## src/rtl/door_input_conditioner.sv

```systemverilog
// Input front-end for the door controller: synchronises and debounces the two
// pushbuttons and two end-position sensors, producing press pulses and clean sensor levels.

module door_debounce #(
    parameter int DEB = 4
) (
    input  logic clk2m,
    input  logic rst_n,
    input  logic sample,
    output logic stable,
    output logic stable_next
);
    localparam int CW = (DEB > 1) ? $clog2(DEB) : 1;
    localparam logic [CW-1:0] CNT_MAX = CW'(DEB - 1);

    logic [CW-1:0] cnt_r;
    logic          stable_r;

    // Combinational view of the level that will be accepted on the coming edge
    always_comb begin
        stable_next = stable_r;
        if ((sample != stable_r) && (cnt_r == CNT_MAX)) begin
            stable_next = sample;
        end else begin
            stable_next = stable_r;
        end
    end

    // Stability counter: any return to the accepted level restarts the count
    always_ff @(posedge clk2m or negedge rst_n) begin
        if (!rst_n) begin
            cnt_r    <= {CW{1'b0}};
            stable_r <= 1'b0;
        end else if (sample == stable_r) begin
            cnt_r    <= {CW{1'b0}};
        end else if (cnt_r == CNT_MAX) begin
            stable_r <= sample;
            cnt_r    <= {CW{1'b0}};
        end else begin
            cnt_r    <= cnt_r + {{(CW-1){1'b0}}, 1'b1};
        end
    end

    assign stable = stable_r;
endmodule

module door_input_conditioner #(
    parameter int DEB_KEY        = 20000,
    parameter int DEB_SENSE      = 200,
    parameter int KEY_ACTIVE_LOW = 1
) (
    input  logic clk2m,
    input  logic rst_n,
    input  logic key_up_raw,
    input  logic key_down_raw,
    input  logic sense_up_raw,
    input  logic sense_down_raw,
    output logic key_up,
    output logic key_down,
    output logic sense_up,
    output logic sense_down,
    output logic sensor_fault
);
    // Channel order: [0] key_up, [1] key_down, [2] sense_up, [3] sense_down.
    // Synchroniser flops idle at the raw inactive level; KEY_INV maps keys to active-high.
    localparam logic [3:0] KEY_INV = (KEY_ACTIVE_LOW != 0) ? 4'b0011 : 4'b0000;

    logic [3:0] sync1_r;
    logic [3:0] sync2_r;
    logic [3:0] sample_s;
    logic [3:0] stable_s;
    logic [3:0] next_s;
    logic [1:0] warm_r;
    logic [1:0] armed_r;
    logic       key_up_r;
    logic       key_down_r;
    logic       sense_up_r;
    logic       sense_down_r;
    logic       fault_r;
    logic       fire_up_s;
    logic       fire_down_s;
    logic       fault_next_s;

    // Two-flop synchroniser for all four raw inputs
    always_ff @(posedge clk2m or negedge rst_n) begin
        if (!rst_n) begin
            sync1_r <= KEY_INV;
            sync2_r <= KEY_INV;
        end else begin
            sync1_r <= {sense_down_raw, sense_up_raw, key_down_raw, key_up_raw};
            sync2_r <= sync1_r;
        end
    end

    assign sample_s = sync2_r ^ KEY_INV;

    door_debounce #(.DEB(DEB_KEY)) u_deb_key_up (
        .clk2m(clk2m), .rst_n(rst_n), .sample(sample_s[0]),
        .stable(stable_s[0]), .stable_next(next_s[0])
    );
    door_debounce #(.DEB(DEB_KEY)) u_deb_key_down (
        .clk2m(clk2m), .rst_n(rst_n), .sample(sample_s[1]),
        .stable(stable_s[1]), .stable_next(next_s[1])
    );
    door_debounce #(.DEB(DEB_SENSE)) u_deb_sense_up (
        .clk2m(clk2m), .rst_n(rst_n), .sample(sample_s[2]),
        .stable(stable_s[2]), .stable_next(next_s[2])
    );
    door_debounce #(.DEB(DEB_SENSE)) u_deb_sense_down (
        .clk2m(clk2m), .rst_n(rst_n), .sample(sample_s[3]),
        .stable(stable_s[3]), .stable_next(next_s[3])
    );

    // A key is armed only once it has been seen released after reset, so a key
    // held through reset release never produces a press pulse.
    always_ff @(posedge clk2m or negedge rst_n) begin
        if (!rst_n) begin
            warm_r  <= 2'b00;
            armed_r <= 2'b00;
        end else begin
            warm_r  <= {warm_r[0], 1'b1};
            armed_r <= armed_r | ({2{warm_r[1]}} & ~sample_s[1:0]);
        end
    end

    // Press acceptance with mutual exclusion between the two keys
    always_comb begin
        fire_up_s    = 1'b0;
        fire_down_s  = 1'b0;
        fault_next_s = next_s[2] & next_s[3];
        if (armed_r[0] && next_s[0] && !stable_s[0] && !(next_s[1] && !stable_s[1]) && !stable_s[1]) begin
            fire_up_s = 1'b1;
        end else begin
            fire_up_s = 1'b0;
        end
        if (armed_r[1] && next_s[1] && !stable_s[1] && !(next_s[0] && !stable_s[0]) && !stable_s[0]) begin
            fire_down_s = 1'b1;
        end else begin
            fire_down_s = 1'b0;
        end
    end

    // Registered outputs, updated on the same edge as the debounced levels
    always_ff @(posedge clk2m or negedge rst_n) begin
        if (!rst_n) begin
            key_up_r     <= 1'b0;
            key_down_r   <= 1'b0;
            sense_up_r   <= 1'b0;
            sense_down_r <= 1'b0;
            fault_r      <= 1'b0;
        end else begin
            key_up_r     <= fire_up_s;
            key_down_r   <= fire_down_s;
            sense_up_r   <= next_s[2] & ~fault_next_s;
            sense_down_r <= next_s[3] & ~fault_next_s;
            fault_r      <= fault_next_s;
        end
    end

    assign key_up       = key_up_r;
    assign key_down     = key_down_r;
    assign sense_up     = sense_up_r;
    assign sense_down   = sense_down_r;
    assign sensor_fault = fault_r;
endmodule

```

## config.mk

```make
export PLATFORM = ihp-sg13g2
export DESIGN_NAME = door_input_conditioner
export DESIGN_NICKNAME = d
export VERILOG_FILES = /design/src/rtl/door_input_conditioner.sv
export SDC_FILE = /design/constraint.sdc
export NUM_CORES = 1
export LEC_CHECK = 0
export ABC_CLOCK_PERIOD_IN_PS = 1100
export BUFFER_PORTS_ARGS = -buffer_cell sg13g2_buf_2
export CAP_MARGIN = 20
export CORE_MARGIN = 17
export CORE_UTILIZATION = 60
export CTS_BUF_LIST = sg13g2_buf_4
export DETAILED_ROUTE_END_ITERATION = 10
export PLACE_DENSITY = 0.93
export RECOVER_POWER = 100
export SLEW_MARGIN = 10
export SYNTH_ARGS = -nofsm -noshare
export SYNTH_HDL_FRONTEND = slang
export SYNTH_SLANG_ARGS = --single-unit
```

## constraint.sdc

```tcl
create_clock -name clk2m -period 1.1 [get_ports clk2m]
set_input_delay 0.11 -clock clk2m [delete_from_list [all_inputs] [get_ports clk2m]]
set_output_delay 0.11 -clock clk2m [all_outputs]
set_load 0.05 [all_outputs]
```

==> key figures, run 1 <==
Outcome
  – Status: finished, violations left
  – Failing checks: max-fanout violations

Worst setup path
  – Worst path bufs/invs: 0
  – Crit-path cells: nand4_1 -> nor4_1 -> xnor2_1 -> nor2_1
  – Arrival @ worst endpoint: ~1.3 ns
  – CP max-delay cell: nand4_1
  – CP max stage delay: roughly 0.28 ns
  – Type of destination of the critical path: flop
  – Crit start category: flop
  – Crit path kind: flop to flop
  – Top cell family by delay on the critical path: simple AND/OR/NAND/NOR gates
  – Crit Path Max Fanout: 5
  – R2R depth: 4
  – WP depth: 4
  – Required time worst endpoint: 1.27 ns

Timing
  – RSZ-0062 raised after global routing: yes
  – Final Cycle Share: 0.985
  – Final setup vio count: 0
  – Max-fanout violation count: 1
  – Final min period: around 1.1 ns
  – Relative slew slack: 0.884
  – Clock Skew: approximately 0.0067 ns
  – F_max: a little over 900 MHz
  – Hold Fails Final Rpt: 0
  – Setup TNS Final: 0 ns
  – Least-Margin Pin Slew: 0.292 ns
  – Final Slew Violations: 0

Global routing
  – Vias in the first global route: 2078
  – First-pass GRT wire length: between 10 and 15 mm
  – Tot GR Track Use: 0.0722
  – Largest net degree at the start of global routing: 17
  – Antenna violations before repair: 0
  – Total grt overflow: 0

Placement
  – Routability cong.: 0.457
  – Total placed cells including tap cells: ~290
  – Hpwl dp: between 4 and 5 mm
  – Port bufs: 10
  – Cell Area, Placed: 5520 um^2

Job
  – Max-cap viol count: 0

Routing
  – Detailed Route Iter0 Violations: approximately 130
  – DRC: 0
  – Routed wire per std cell: 24.0 um
  – DR vias/cell: 6.31
  – Total number of vias: about 2100
  – Post-DRT Antenna Nets: 0
  – Routed wl Metal4: 381 um
  – DRT Wirelength: approximately 7.8 mm
  – Metal3 routed WL: between 2 and 3 mm
  – Initial DRT Pass Iterations: 4
  – Wl on Metal2: between 4 and 5 mm

Synth
  – Synth top area cells: dfrbpq_1 61%, nor2_1 6.8%, xor2_1 6.5%
  – Area leader, netlist: dfrbpq_1
  – Top cell type's share of synthesized area: 0.614
  – Synth top cells by count: 67 x dfrbpq_1, 50 x nor2_1, 24 x xor2_1
  – Synth Register Bits: 67
  – Syn_nets: approximately 270
  – Yosys cell types: 25
  – Yosys warns: 1
  – Mapped Cells: between 200 and 300
  – Sequential area share after synthesis: 0.614
  – Count leader, synth: dfrbpq_1
  – Mean post-synth cell area: 20.2 um^2
  – Ys flop type: dfrbpq_1
  – Netlist Area Pre-Place: 5350 um^2

Power and ir drop
  – PwrDens: between 700 and 800 nW/um^2
  – Worst vdd rail ir drop: 5.23 mV
  – Tot Pwr: approximately 4700 uW
  – Pleak: roughly 0.2 uW

Die
  – Die W: between 100 and 150 um
  – Die height: roughly 130 um
  – Num ports: 11
  – N_taps: 0
  – Starting Density: 0.626
  – FP Rows: 24
  – Area of the die: between 15000 and 20000 um^2
  – Core area: roughly 8500 um^2

Hold path
  – Hold path depth: 0
  – Hold Crit Class: flop to flop

Clock network
  – CTS tree: done
  – Clk Latency, worst-skew pair: roughly 0.28 ns
  – CTS sink cnt: between 60 and 70
  – Maximum root-to-sink buffer count: 2
  – Clk root buf: buf_4
  – Number of buffers created by CTS: 17
  – H-tree depth: 4
  – Clock transition at path regs: about 0.040 ns

Layout
  – Post-Layout Cell Count: between 300 and 400
  – Antenna cells: 0
  – Fraction of layout cells with a size suffix above 1: 0.0826
  – Fin nets: between 300 and 400
  – Final instance area: 5920 um^2
  – Layout area overhead: 10.7%
[logic make-up (layout without fill, tap and decap cells)]
| kind of cell | count (synthesis) | count (layout) | share of synthesized area |
|---|---|---|---|
| compound gates | 6 | 6 | 0.0143 |
| xor+xnor | 46 | 46 | 0.125 |
| buf+inv | 14 | 76 | 0.0227 |
| flops | 67 | 67 | 0.614 |
| mux | 2 | 2 | 0.00679 |
| other cells | 1 | 1 | 0.00136 |
| simple gates | 129 | 129 | 0.216 |
[cell type report]
class                      count  area [um^2]
clock buffer                  17          247
clock inverter                13         70.8
fill                         373         2620
inverter                       8         43.5
multi-input combinational    183         1940
sequential                    67         3280
tie                            1         7.26
timing repair buffer          38          330
[placed cells by master, fill, tap and decap left out]
master	synthesis	layout
nand2_1	13	13
nand3_1	11	11
buf_4	0	18
and3_1	3	3
xor2_1	24	24
nor3_1	3	3
nand4_1	13	13
tiehi	1	1
and4_2	0	1
or2_2	1	1
nor2b_1	4	4
dfrbpq_1	67	67
or2_1	3	3
and4_1	8	7
nand2b_1	4	4
dlygate4sd3_1	0	4
and2_1	6	6
a21o_1	6	6
nor4_1	8	8
nor2_2	1	1
nor2_1	50	50
mux2_1	2	2
or3_1	1	1
buf_1	3	27
buf_2	1	6
xnor2_1	22	22
inv_1	8	21
[through the flow]
step / util / setup slack (ns) / hold slack (ns)
finish: 0.693 / 0.0170 / 0.194
global route: 0.693 / -0.0239 / 0.198
CTS: 0.692 / 0.0362 / 0.130
detailed placement: 0.647 / 0.0128 / 0.185
global placement: 0.647 / 0.113 / 0.185
floorplan: - / 0.204 / 0.142
[worst paths after layout]
path | start | to | slack (ns)
worst max-delay path | u_deb_key_up.cnt_r[7] | u_deb_key_up.cnt_r[14] | 0.02
worst min-delay path | sync1_r[2] | sync2_r[2] | 0.19
worst max register to register | u_deb_key_up.cnt_r[7] | u_deb_key_up.cnt_r[14] | 0.02
worst min register to register | sync1_r[2] | sync2_r[2] | 0.19
max in group asynchronous | rst_n | u_deb_sense_up.cnt_r[5] | 0.54
min in group asynchronous | rst_n | sync2_r[2] | 0.22
[worst reg2reg max path, delay by kind of cell (launching register included)]
family	cells	stage delay, ns
and+or+nand+nor	3	0.59
DFF	1	0.24
xor gates and xnor gates	1	0.14
[registers in the layout, indices dropped and copies added, names as in the netlist, 2 cells and up]
| signal | count |
|---|---|
| u_deb_key_up.cnt_r | 15 |
| sync1_r | 4 |
| u_deb_sense_down.cnt_r | 8 |
| u_deb_key_down.cnt_r | 15 |
| u_deb_sense_up.cnt_r | 8 |
| armed_r | 2 |
| sync2_r | 4 |
| warm_r | 2 |
[routing by layer]
metal | share of wire | vias to the layer above | track usage
Metal1 | - | 1048 | -
Metal2 | 0.57 | 939 | 0.201
Metal3 | 0.38 | 73 | 0.0967
Metal4 | 0.049 | 2 | 0.00462
Metal5 | 0.00076 | - | 0
[power breakdown]
part | internal, uW | total [uW] | switching (uW)
registers | 3320 | 3350 | 30.6
logic | 43.9 | 111 | 66.9
clock network | 597 | 1200 | 604
[repair_timing]
action | CTS | global route
endpoints found under the setup margin | 1 | 9
hold endpoints to repair | 4 | 0
resized for setup | 1 | 2
hold buffers | 4 | 0
setup buffers | 0 | 2
gates cloned | 0 | 0
pin swaps | 0 | 2
Note: power is estimated with default switching activity, not from simulation.
==> run 2: changes to the inputs <==
--- a/config.mk
+++ b/config.mk
@@ -5,7 +5,7 @@
 export SDC_FILE = /design/constraint.sdc
 export NUM_CORES = 1
 export LEC_CHECK = 0
-export ABC_CLOCK_PERIOD_IN_PS = 1100
+export ABC_CLOCK_PERIOD_IN_PS = 1000
 export BUFFER_PORTS_ARGS = -buffer_cell sg13g2_buf_2
 export CAP_MARGIN = 20
 export CORE_MARGIN = 17
==> constraint.sdc (replaced) <==
create_clock -name clk2m -period 1 [get_ports clk2m]
set_input_delay 0.1 -clock clk2m [delete_from_list [all_inputs] [get_ports clk2m]]
set_output_delay 0.1 -clock clk2m [all_outputs]
set_load 0.05 [all_outputs]
==> run 2 against run 1 <==
Via count rose by 2.7%. Largest power group unchanged. The run still ends with max-fanout violations unresolved. Sequential cell count did not move. Clock skew fell by 0.0030 ns. Setup slack improved by 0.012 ns. Maximum frequency rose by 12%. Register-to-register slack barely moved. Power rose by 9.8%. Worst hold slack got worse by 0.057 ns. Combinational power rose by 18%.
==> key figures, run 2 (synthesis gave the netlist of run 1 again) <==
Global routing
  – Largest net degree at the start of global routing: 17 (unchanged)
  – First-pass GRT wire length: 12.2 mm (was 13.0 mm)
  – Vias in the first global route: 2016 (was 2078)
  – Tot GR Track Use: 0.0671 (was 0.0722)
  – Total grt overflow: 0 (unchanged)
  – Antenna violations before repair: 0 (unchanged)

Clock network
  – Maximum root-to-sink buffer count: 2 (unchanged)
  – Clock transition at path regs: 0.04 ns (about the same)
  – Clk root buf: buf_4 (unchanged)
  – CTS sink cnt: 67 (unchanged)
  – Number of buffers created by CTS: 17 (unchanged)
  – Clk Latency, worst-skew pair: 0.28 ns (about the same)
  – CTS tree: done (unchanged)
  – H-tree depth: 4 (unchanged)

Layout
  – Commonest non-fill, non-tap cell in the layout: nor2_1 (was dfrbpq_1)
  – Most frequent cells in the layout: 50 x nor2_1, 49 x dfrbpq_1, 37 x buf_1, 24 x xor2_1, 22 x xnor2_1 (was 67 x dfrbpq_1, 50 x nor2_1, 27 x buf_1, 24 x xor2_1, 22 x xnor2_1)
  – Layout area overhead: 14.1% (was 10.7%)
  – Fillers: 347 (was 373)
  – Core Util, Final: 0.715 (was 0.693)
  – Antenna cells: 0 (unchanged)
  – Fraction of layout cells with a size suffix above 1: 0.171 (was 0.0826)
  – Fin nets: 334 (was 322)
  – Top Registers: u_deb_key_down.cnt_r (15), u_deb_key_up.cnt_r (15) (unchanged)

Timing
  – Clock Skew: 0.00366 ns (was 0.00666 ns)
  – Final min period: 0.971 ns (was 1.08 ns)
  – Max-fanout violation count: 1 (unchanged)
  – Final setup vio count: 0 (unchanged)
  – RSZ-0062 raised after global routing: yes (unchanged)
  – Relative slew slack: 0.909 (was 0.884)
  – F_max: 1030 MHz (was 923 MHz)
  – Final Slew Violations: 0 (unchanged)
  – Final Cycle Share: 0.971 (was 0.985)
  – Hold_ws: 0.137 ns (was 0.194 ns)
  – Least-Margin Pin Slew: 0.229 ns (was 0.292 ns)
  – Hold Fails Final Rpt: 0 (unchanged)

Routing
  – Total number of vias: 2118 (was 2062)
  – Detailed Route Iter0 Violations: 159 (was 126)
  – DR vias/cell: 6.25 (was 6.31)
  – Initial DRT Pass Iterations: 4 (unchanged)
  – Post-DRT Antenna Nets: 0 (unchanged)
  – Routed wire per std cell: 23.0 um (was 24.0 um)
  – DRT Wirelength: 7.81 mm (was 7.85 mm)
  – DRC: 0 (unchanged)

Worst setup path
  – R2r endpoint: sense_up (was u_deb_key_up.cnt_r[14])
  – Arrival @ worst endpoint: 1.14 ns (was 1.25 ns)
  – Type of destination of the critical path: flop (unchanged)
  – Reg2reg start: u_deb_sense_up.cnt_r[1] (was u_deb_key_up.cnt_r[7])
  – Crit start category: flop (unchanged)
  – Reg2Reg Setup Slack: 0.03 ns (was 0.02 ns)
  – Required time worst endpoint: 1.17 ns (was 1.27 ns)
  – Crit Path Max Fanout: 4 (was 5)
  – Crit path kind: flop to flop (unchanged)
  – R2R depth: 4 (unchanged)

Die
  – Die W: 128 um (unchanged)
  – Num ports: 11 (unchanged)
  – Core area: 8530 um^2 (unchanged)
  – Die height: 128 um (unchanged)
  – Area of the die: 16500 um^2 (unchanged)
  – Starting Density: 0.626 (unchanged)
  – FP Rows: 24 (unchanged)
  – N_taps: 0 (unchanged)

Outcome
  – Failing checks: max-fanout violations (unchanged)
  – Status: finished, violations left (unchanged)

Power and ir drop
  – Pleak: 0.191 uW (was 0.195 uW)
  – Tot Pwr: 5120 uW (was 4660 uW)
  – PwrDens: 840 nW/um^2 (was 788 nW/um^2)
  – Worst vdd rail ir drop: 6.17 mV (was 5.23 mV)

Job
  – Max-cap viol count: 0 (unchanged)

Placement
  – Port bufs: 10 (unchanged)
  – Routability cong.: 0.460 (was 0.457)
  – Hpwl dp: 5.05 mm (was 4.88 mm)

Hold path
  – Hold Crit Class: input pin to async pin (was flop to flop)
==> run 2: area by class of cell <==
cell class | count | area [um^2] | area share
inverters | 8 | 43.5 | 0.00714
multi-input cells | 183 | 1990 | 0.326
clock buffers | 17 | 247 | 0.0405
clock inverters | 13 | 70.8 | 0.0116
repair buffers | 50 | 430 | 0.0705
tie cells | 1 | 7.26 | 0.00119
flip-flops and latches | 67 | 3310 | 0.543
==> run 2: repair_timing <==
item	CTS	global route
setup buffers	1	6
gates resized for setup	2	33
pin swaps	2	13
hold buffers	4	0
endpoints found under the setup margin	7	19
endpoints found under the hold margin	4	0
==> run 2: power breakdown <==
group / switching (uW) / internal [uW]
clock: 639 / 656
sequential: 31.5 / 3660
combinational: 78.7 / 52.1
==> run 2: how the worst max path moves through the flow <==
stage | from | to | slack, ns | cells past startpoint
2_1_floorplan | u_deb_key_down.cnt_r[0] | u_deb_key_down.cnt_r[10] | 0.10 | 5
3_3_place_gp | u_deb_sense_up.cnt_r[0] | sense_up | 0.05 | 4
3_5_place_dp | u_deb_key_up.cnt_r[10] | u_deb_key_up.cnt_r[14] | -0.02 | 5
4_1_cts | u_deb_sense_down.cnt_r[0] | sense_down | 0.0002 | 4
5_1_grt | u_deb_sense_up.cnt_r[1] | sense_up | -0.03 | 4
6_report | u_deb_sense_up.cnt_r[1] | sense_up | 0.03 | 4
==> run 2: routing by layer <==
| metal | wire, um | GRT usage | vias to the layer above | part of all wire |
|---|---|---|---|---|
| Metal1 | - | - | 1084 | - |
| Metal2 | 4640 | 0.187 | 968 | 0.59 |
| Metal3 | 2890 | 0.0925 | 64 | 0.37 |
| Metal4 | 277 | 0 | 2 | 0.035 |
| Metal5 | 2 | 0 | - | 0.00026 |
==> run 2: through the flow <==
step | cell area, um^2 | setup WS, ns | TNS [ns] | instances
floorplan | 5350 | 0.104 | 0 | 265
global placement | 5590 | 0.0494 | 0 | 297
detailed placement | 5600 | -0.0153 | -0.0305 | 298
CTS | 6000 | 0.000196 | 0 | 333
global route | 6100 | -0.0268 | -0.106 | 339
finish | 6100 | 0.0289 | 0 | 339
==> run 2: worst max-delay path, cell delays in order (launching register included) <==
cell and delay (ns):
dfrbpq_2 0.21, and3_1 0.15, nand4_1 0.18, mux2_1 0.21, nor2b_1 0.10
==> run 3: changes to the inputs <==
--- a/config.mk
+++ b/config.mk
@@ -12,9 +12,11 @@
 export CORE_UTILIZATION = 60
 export CTS_BUF_LIST = sg13g2_buf_4
 export DETAILED_ROUTE_END_ITERATION = 10
-export PLACE_DENSITY = 0.93
+export GPL_ROUTABILITY_DRIVEN = 0
+export PLACE_DENSITY = 0.92
 export RECOVER_POWER = 100
 export SLEW_MARGIN = 10
 export SYNTH_ARGS = -nofsm -noshare
 export SYNTH_HDL_FRONTEND = slang
+export SYNTH_HIERARCHICAL = 1
 export SYNTH_SLANG_ARGS = --single-unit
==> run 3 against run 2 <==
Critical path depth rose by 1. The run ends with max-fanout violations, negative setup slack unresolved. Largest power group unchanged. Power rose by 1.1%. Sequential share of layout area fell by 4.5 points. Critical endpoint is now key_down. Register-to-register slack got worse by 0.13 ns.
==> key figures, run 3 <==
Power and ir drop
  – Pleak: 0.166 uW (was 0.191 uW)
  – Worst vdd rail ir drop: 8.62 mV (was 6.17 mV)
  – PwrDens: 782 nW/um^2 (was 840 nW/um^2)

Layout
  – Most frequent cells in the layout: 73 x buf_1, 57 x dfrbpq_1, 39 x nor2_1, 26 x xnor2_1, 23 x inv_1 (was 50 x nor2_1, 49 x dfrbpq_1, 37 x buf_1, 24 x xor2_1, 22 x xnor2_1)
  – Seq. cell area: 3300 um^2 (was 3310 um^2)
  – Layout area overhead: 22.3% (was 14.1%)
  – Fin nets: 384 (was 334)
  – Final instance area: 6620 um^2 (was 6100 um^2)
  – Antenna cells: 0 (unchanged)
  – Fraction of layout cells with a size suffix above 1: 0.189 (was 0.171)
  – Commonest non-fill, non-tap cell in the layout: buf_1 (was nor2_1)
  – Fillers: 321 (was 347)
  – Top Registers: u_deb_key_down/cnt_r (15), u_deb_key_up/cnt_r (15) (was u_deb_key_down.cnt_r (15), u_deb_key_up.cnt_r (15))
  – Footprint of the multi-input gates: 2160 um^2 (was 1990 um^2)
  – Core Util, Final: 0.772 (was 0.715)

Timing
  – RSZ-0062 raised after global routing: yes (unchanged)
  – F_max: 909 MHz (was 1030 MHz)
  – Least-Margin Pin Slew: 0.278 ns (was 0.229 ns)
  – Max-fanout violation count: 1 (unchanged)
  – Hold Fails Final Rpt: 0 (unchanged)
  – Relative slew slack: 0.889 (was 0.909)
  – Final Cycle Share: 1.10 (was 0.971)
  – Final setup vio count: 11 (was 0)
  – Clock Skew: 0.00949 ns (was 0.00366 ns)
  – Final min period: 1.10 ns (was 0.971 ns)
  – Post-route worst setup slack: -0.0997 ns (was 0.0289 ns)
  – Final Slew Violations: 0 (unchanged)
  – Hold_ws: 0.165 ns (was 0.137 ns)

Global routing
  – Tot GR Track Use: 0.0712 (was 0.0671)
  – First-pass GRT wire length: 12.9 mm (was 12.2 mm)
  – Vias in the first global route: 2151 (was 2016)
  – Antenna violations before repair: 0 (unchanged)
  – Largest net degree at the start of global routing: 17 (unchanged)
  – Total grt overflow: 0 (unchanged)

Routing
  – DRT Wirelength: 9.78 mm (was 7.81 mm)
  – Top sig layer: Metal4 (was Metal5)
  – Wl on Metal2: 5.87 mm (was 4.64 mm)
  – Post-DRT Antenna Nets: 0 (unchanged)
  – DR vias/cell: 6.09 (was 6.25)
  – Total number of vias: 2383 (was 2118)
  – Routed wl Metal4: 413 um (was 277 um)
  – Routed wire per std cell: 25.0 um (was 23.0 um)
  – Metal3 routed WL: 3.50 mm (was 2.89 mm)
  – Initial DRT Pass Iterations: 4 (unchanged)
  – Detailed Route Iter0 Violations: 203 (was 159)
  – DRC: 0 (unchanged)

Die
  – Starting Density: 0.631 (was 0.626)
  – N_taps: 0 (unchanged)
  – Die W: 129 um (was 128 um)
  – Die height: 129 um (was 128 um)
  – Num ports: 11 (unchanged)
  – Area of the die: 16600 um^2 (was 16500 um^2)
  – FP Rows: 24 (unchanged)
  – Core area: 8580 um^2 (was 8530 um^2)

Worst setup path
  – Worst path bufs/invs: 0 (unchanged)
  – Arrival @ worst endpoint: 1.24 ns (was 1.14 ns)
  – Crit path kind: flop to flop (unchanged)
  – Setup crit start: u_deb_key_up/cnt_r[14] (was u_deb_sense_up.cnt_r[1])
  – WP depth: 5 (was 4)
  – Crit-path cells: nor2b_1 -> nand4_1 -> nor2_2 -> mux2_1 -> nor4_2 (was and3_1 -> nand4_1 -> mux2_1 -> nor2b_1)
  – R2r endpoint: key_down (was sense_up)
  – Top cell family by delay on the critical path: simple AND/OR/NAND/NOR gates (unchanged)
  – R2R depth: 5 (was 4)
  – CP max-delay cell: mux2_1 (was dfrbpq_2)
  – CP max stage delay: 0.22 ns (was 0.21 ns)
  – Required time worst endpoint: 1.14 ns (was 1.17 ns)
  – Reg2reg start: u_deb_key_up/cnt_r[14] (was u_deb_sense_up.cnt_r[1])
  – Type of destination of the critical path: flop (unchanged)
  – Crit start category: flop (unchanged)
  – Reg2Reg Setup Slack: -0.1 ns (was 0.03 ns)
  – CP Capture Point: key_down (was sense_up)
  – Crit Path Max Fanout: 2 (was 4)

Synth
  – Post-synthesis xor/xnor area fraction: 0.118 (was 0.125)
  – Synth Register Bits: 67 (unchanged)
  – Mapped Cells: 269 (was 265)
  – Count leader, synth: dfrbpq_1 (unchanged)
  – Top cell type's share of synthesized area: 0.607 (was 0.614)
  – Largest family of logic cells by synthesized area: simple AND/OR/NAND/NOR gates (unchanged)
  – Mean post-synth cell area: 20.1 um^2 (was 20.2 um^2)
  – Synth top cells by count: 67 x dfrbpq_1, 50 x nor2_1, 26 x xnor2_1 (was 67 x dfrbpq_1, 50 x nor2_1, 24 x xor2_1)
  – Yosys warns: 7 (was 1)
  – Post-synthesis simple-gate area fraction: 0.217 (was 0.216)
  – Post-synthesis mux area share: 0.0268 (was 0.00679)
  – Synth top area cells: dfrbpq_1 61%, xnor2_1 7.0%, nor2_1 6.7% (was dfrbpq_1 61%, nor2_1 6.8%, xor2_1 6.5%)
  – Ys flop type: dfrbpq_1 (unchanged)
  – Yosys cell types: 26 (was 25)
  – Sequential area share after synthesis: 0.607 (was 0.614)
  – Syn_nets: 275 (was 271)
  – Area leader, netlist: dfrbpq_1 (unchanged)
  – Complex-gate fraction of the synthesized area: 0.0161 (was 0.0143)
  – Netlist Area Pre-Place: 5410 um^2 (was 5350 um^2)

Clock network
  – Maximum root-to-sink buffer count: 2 (unchanged)
  – Number of buffers created by CTS: 17 (unchanged)
  – Clk Latency, worst-skew pair: 0.28 ns (about the same)
  – Clk root buf: buf_4 (unchanged)
  – H-tree depth: 4 (unchanged)
  – CTS sink cnt: 67 (unchanged)
  – CTS tree: done (unchanged)
  – Clock transition at path regs: 0.04 ns (about the same)

Outcome
  – Failing checks: max-fanout violations, negative setup slack (was max-fanout violations)
  – Status: finished, violations left (unchanged)

Placement
  – Port bufs: 10 (unchanged)
  – Hpwl dp: 5.44 mm (was 5.05 mm)
  – Cell Area, Placed: 6010 um^2 (was 5600 um^2)

Hold path
  – Hold Crit Class: input pin to async pin (unchanged)

Job
  – Max-cap viol count: 0 (unchanged)
-- run 3: cell count changes after synthesis, sizes merged, moves of 3 or more --
cell    change
nand2       +9
or2         -4
xnor2       +4
and2        -3
xor2        -6
mux2        +6
nand2b      -4
and4        -8
nor3        +3
-- run 3: metrics by stage --
stage	TNS, ns	power [uW]	setup slack (ns)	std cells
floorplan	-0.121	3780	-0.0629	269
global placement	-0.00830	3860	-0.00830	340
detailed placement	-0.180	3860	-0.0564	340
CTS	-0.431	5160	-0.0684	378
global route	-2.13	5320	-0.188	391
finish	-0.750	5180	-0.0997	391
-- run 3: report_power, final --
part           switching (uW)  internal, uW  total [uW]
registers                29.5          3660        3690
clock network             673           663        1340
logic                    92.2          59.7         152
-- run 3: logic make-up (layout without fill, tap and decap cells) --
family / count (synthesis) / after routing
xor gates and xnor gates: 44 / 44
buffers and inverters: 12 / 134
and+or+nand+nor: 129 / 129
DFF: 67 / 67
other: 1 / 1
muxes: 8 / 8
AOI/OAI and AO/OA: 8 / 8
-- run 3: cell type report --
| type | count | area share |
|---|---|---|
| timing repair buffer | 94 | 0.117 |
| clock buffer | 17 | 0.0373 |
| multi-input combinational | 189 | 0.327 |
| sequential | 67 | 0.499 |
| clock inverter | 15 | 0.0123 |
| tie | 1 | 0.00110 |
| inverter | 8 | 0.00658 |
-- run 3: layer usage --
layer / vias to the layer above / global-route usage
Metal5: - / 0
Metal4: 0 / 0.000575
Metal3: 71 / 0.0977
Metal2: 1124 / 0.199
Metal1: 1188 / -
-- run 3: worst reg2reg max path, stage delays in order (launching register included) --
cell      delay [ns]
dfrbpq_1        0.20
nor2b_1         0.14
nand4_1         0.19
nor2_2          0.12
mux2_1          0.22
nor4_2          0.09
-- run 3: how the worst min path moves through the flow --
stage                      start               endpoint  slack, ns
global placement      sync1_r[3]             sync2_r[3]       0.18
finish                     rst_n  u_deb_key_up/cnt_r[9]       0.16
CTS                        rst_n  u_deb_key_up/cnt_r[6]       0.08
global route               rst_n  u_deb_key_up/cnt_r[9]       0.16
floorplan           sense_up_raw             sync1_r[2]       0.13
detailed placement     warm_r[0]              warm_r[1]       0.19
-- run 3: repair_timing --
action	CTS	global route
endpoints found under the setup margin	12	22
resized for setup	10	24
hold endpoints to repair	4	0
hold buffers	4	0
pin swaps	14	19
setup buffers	2	13
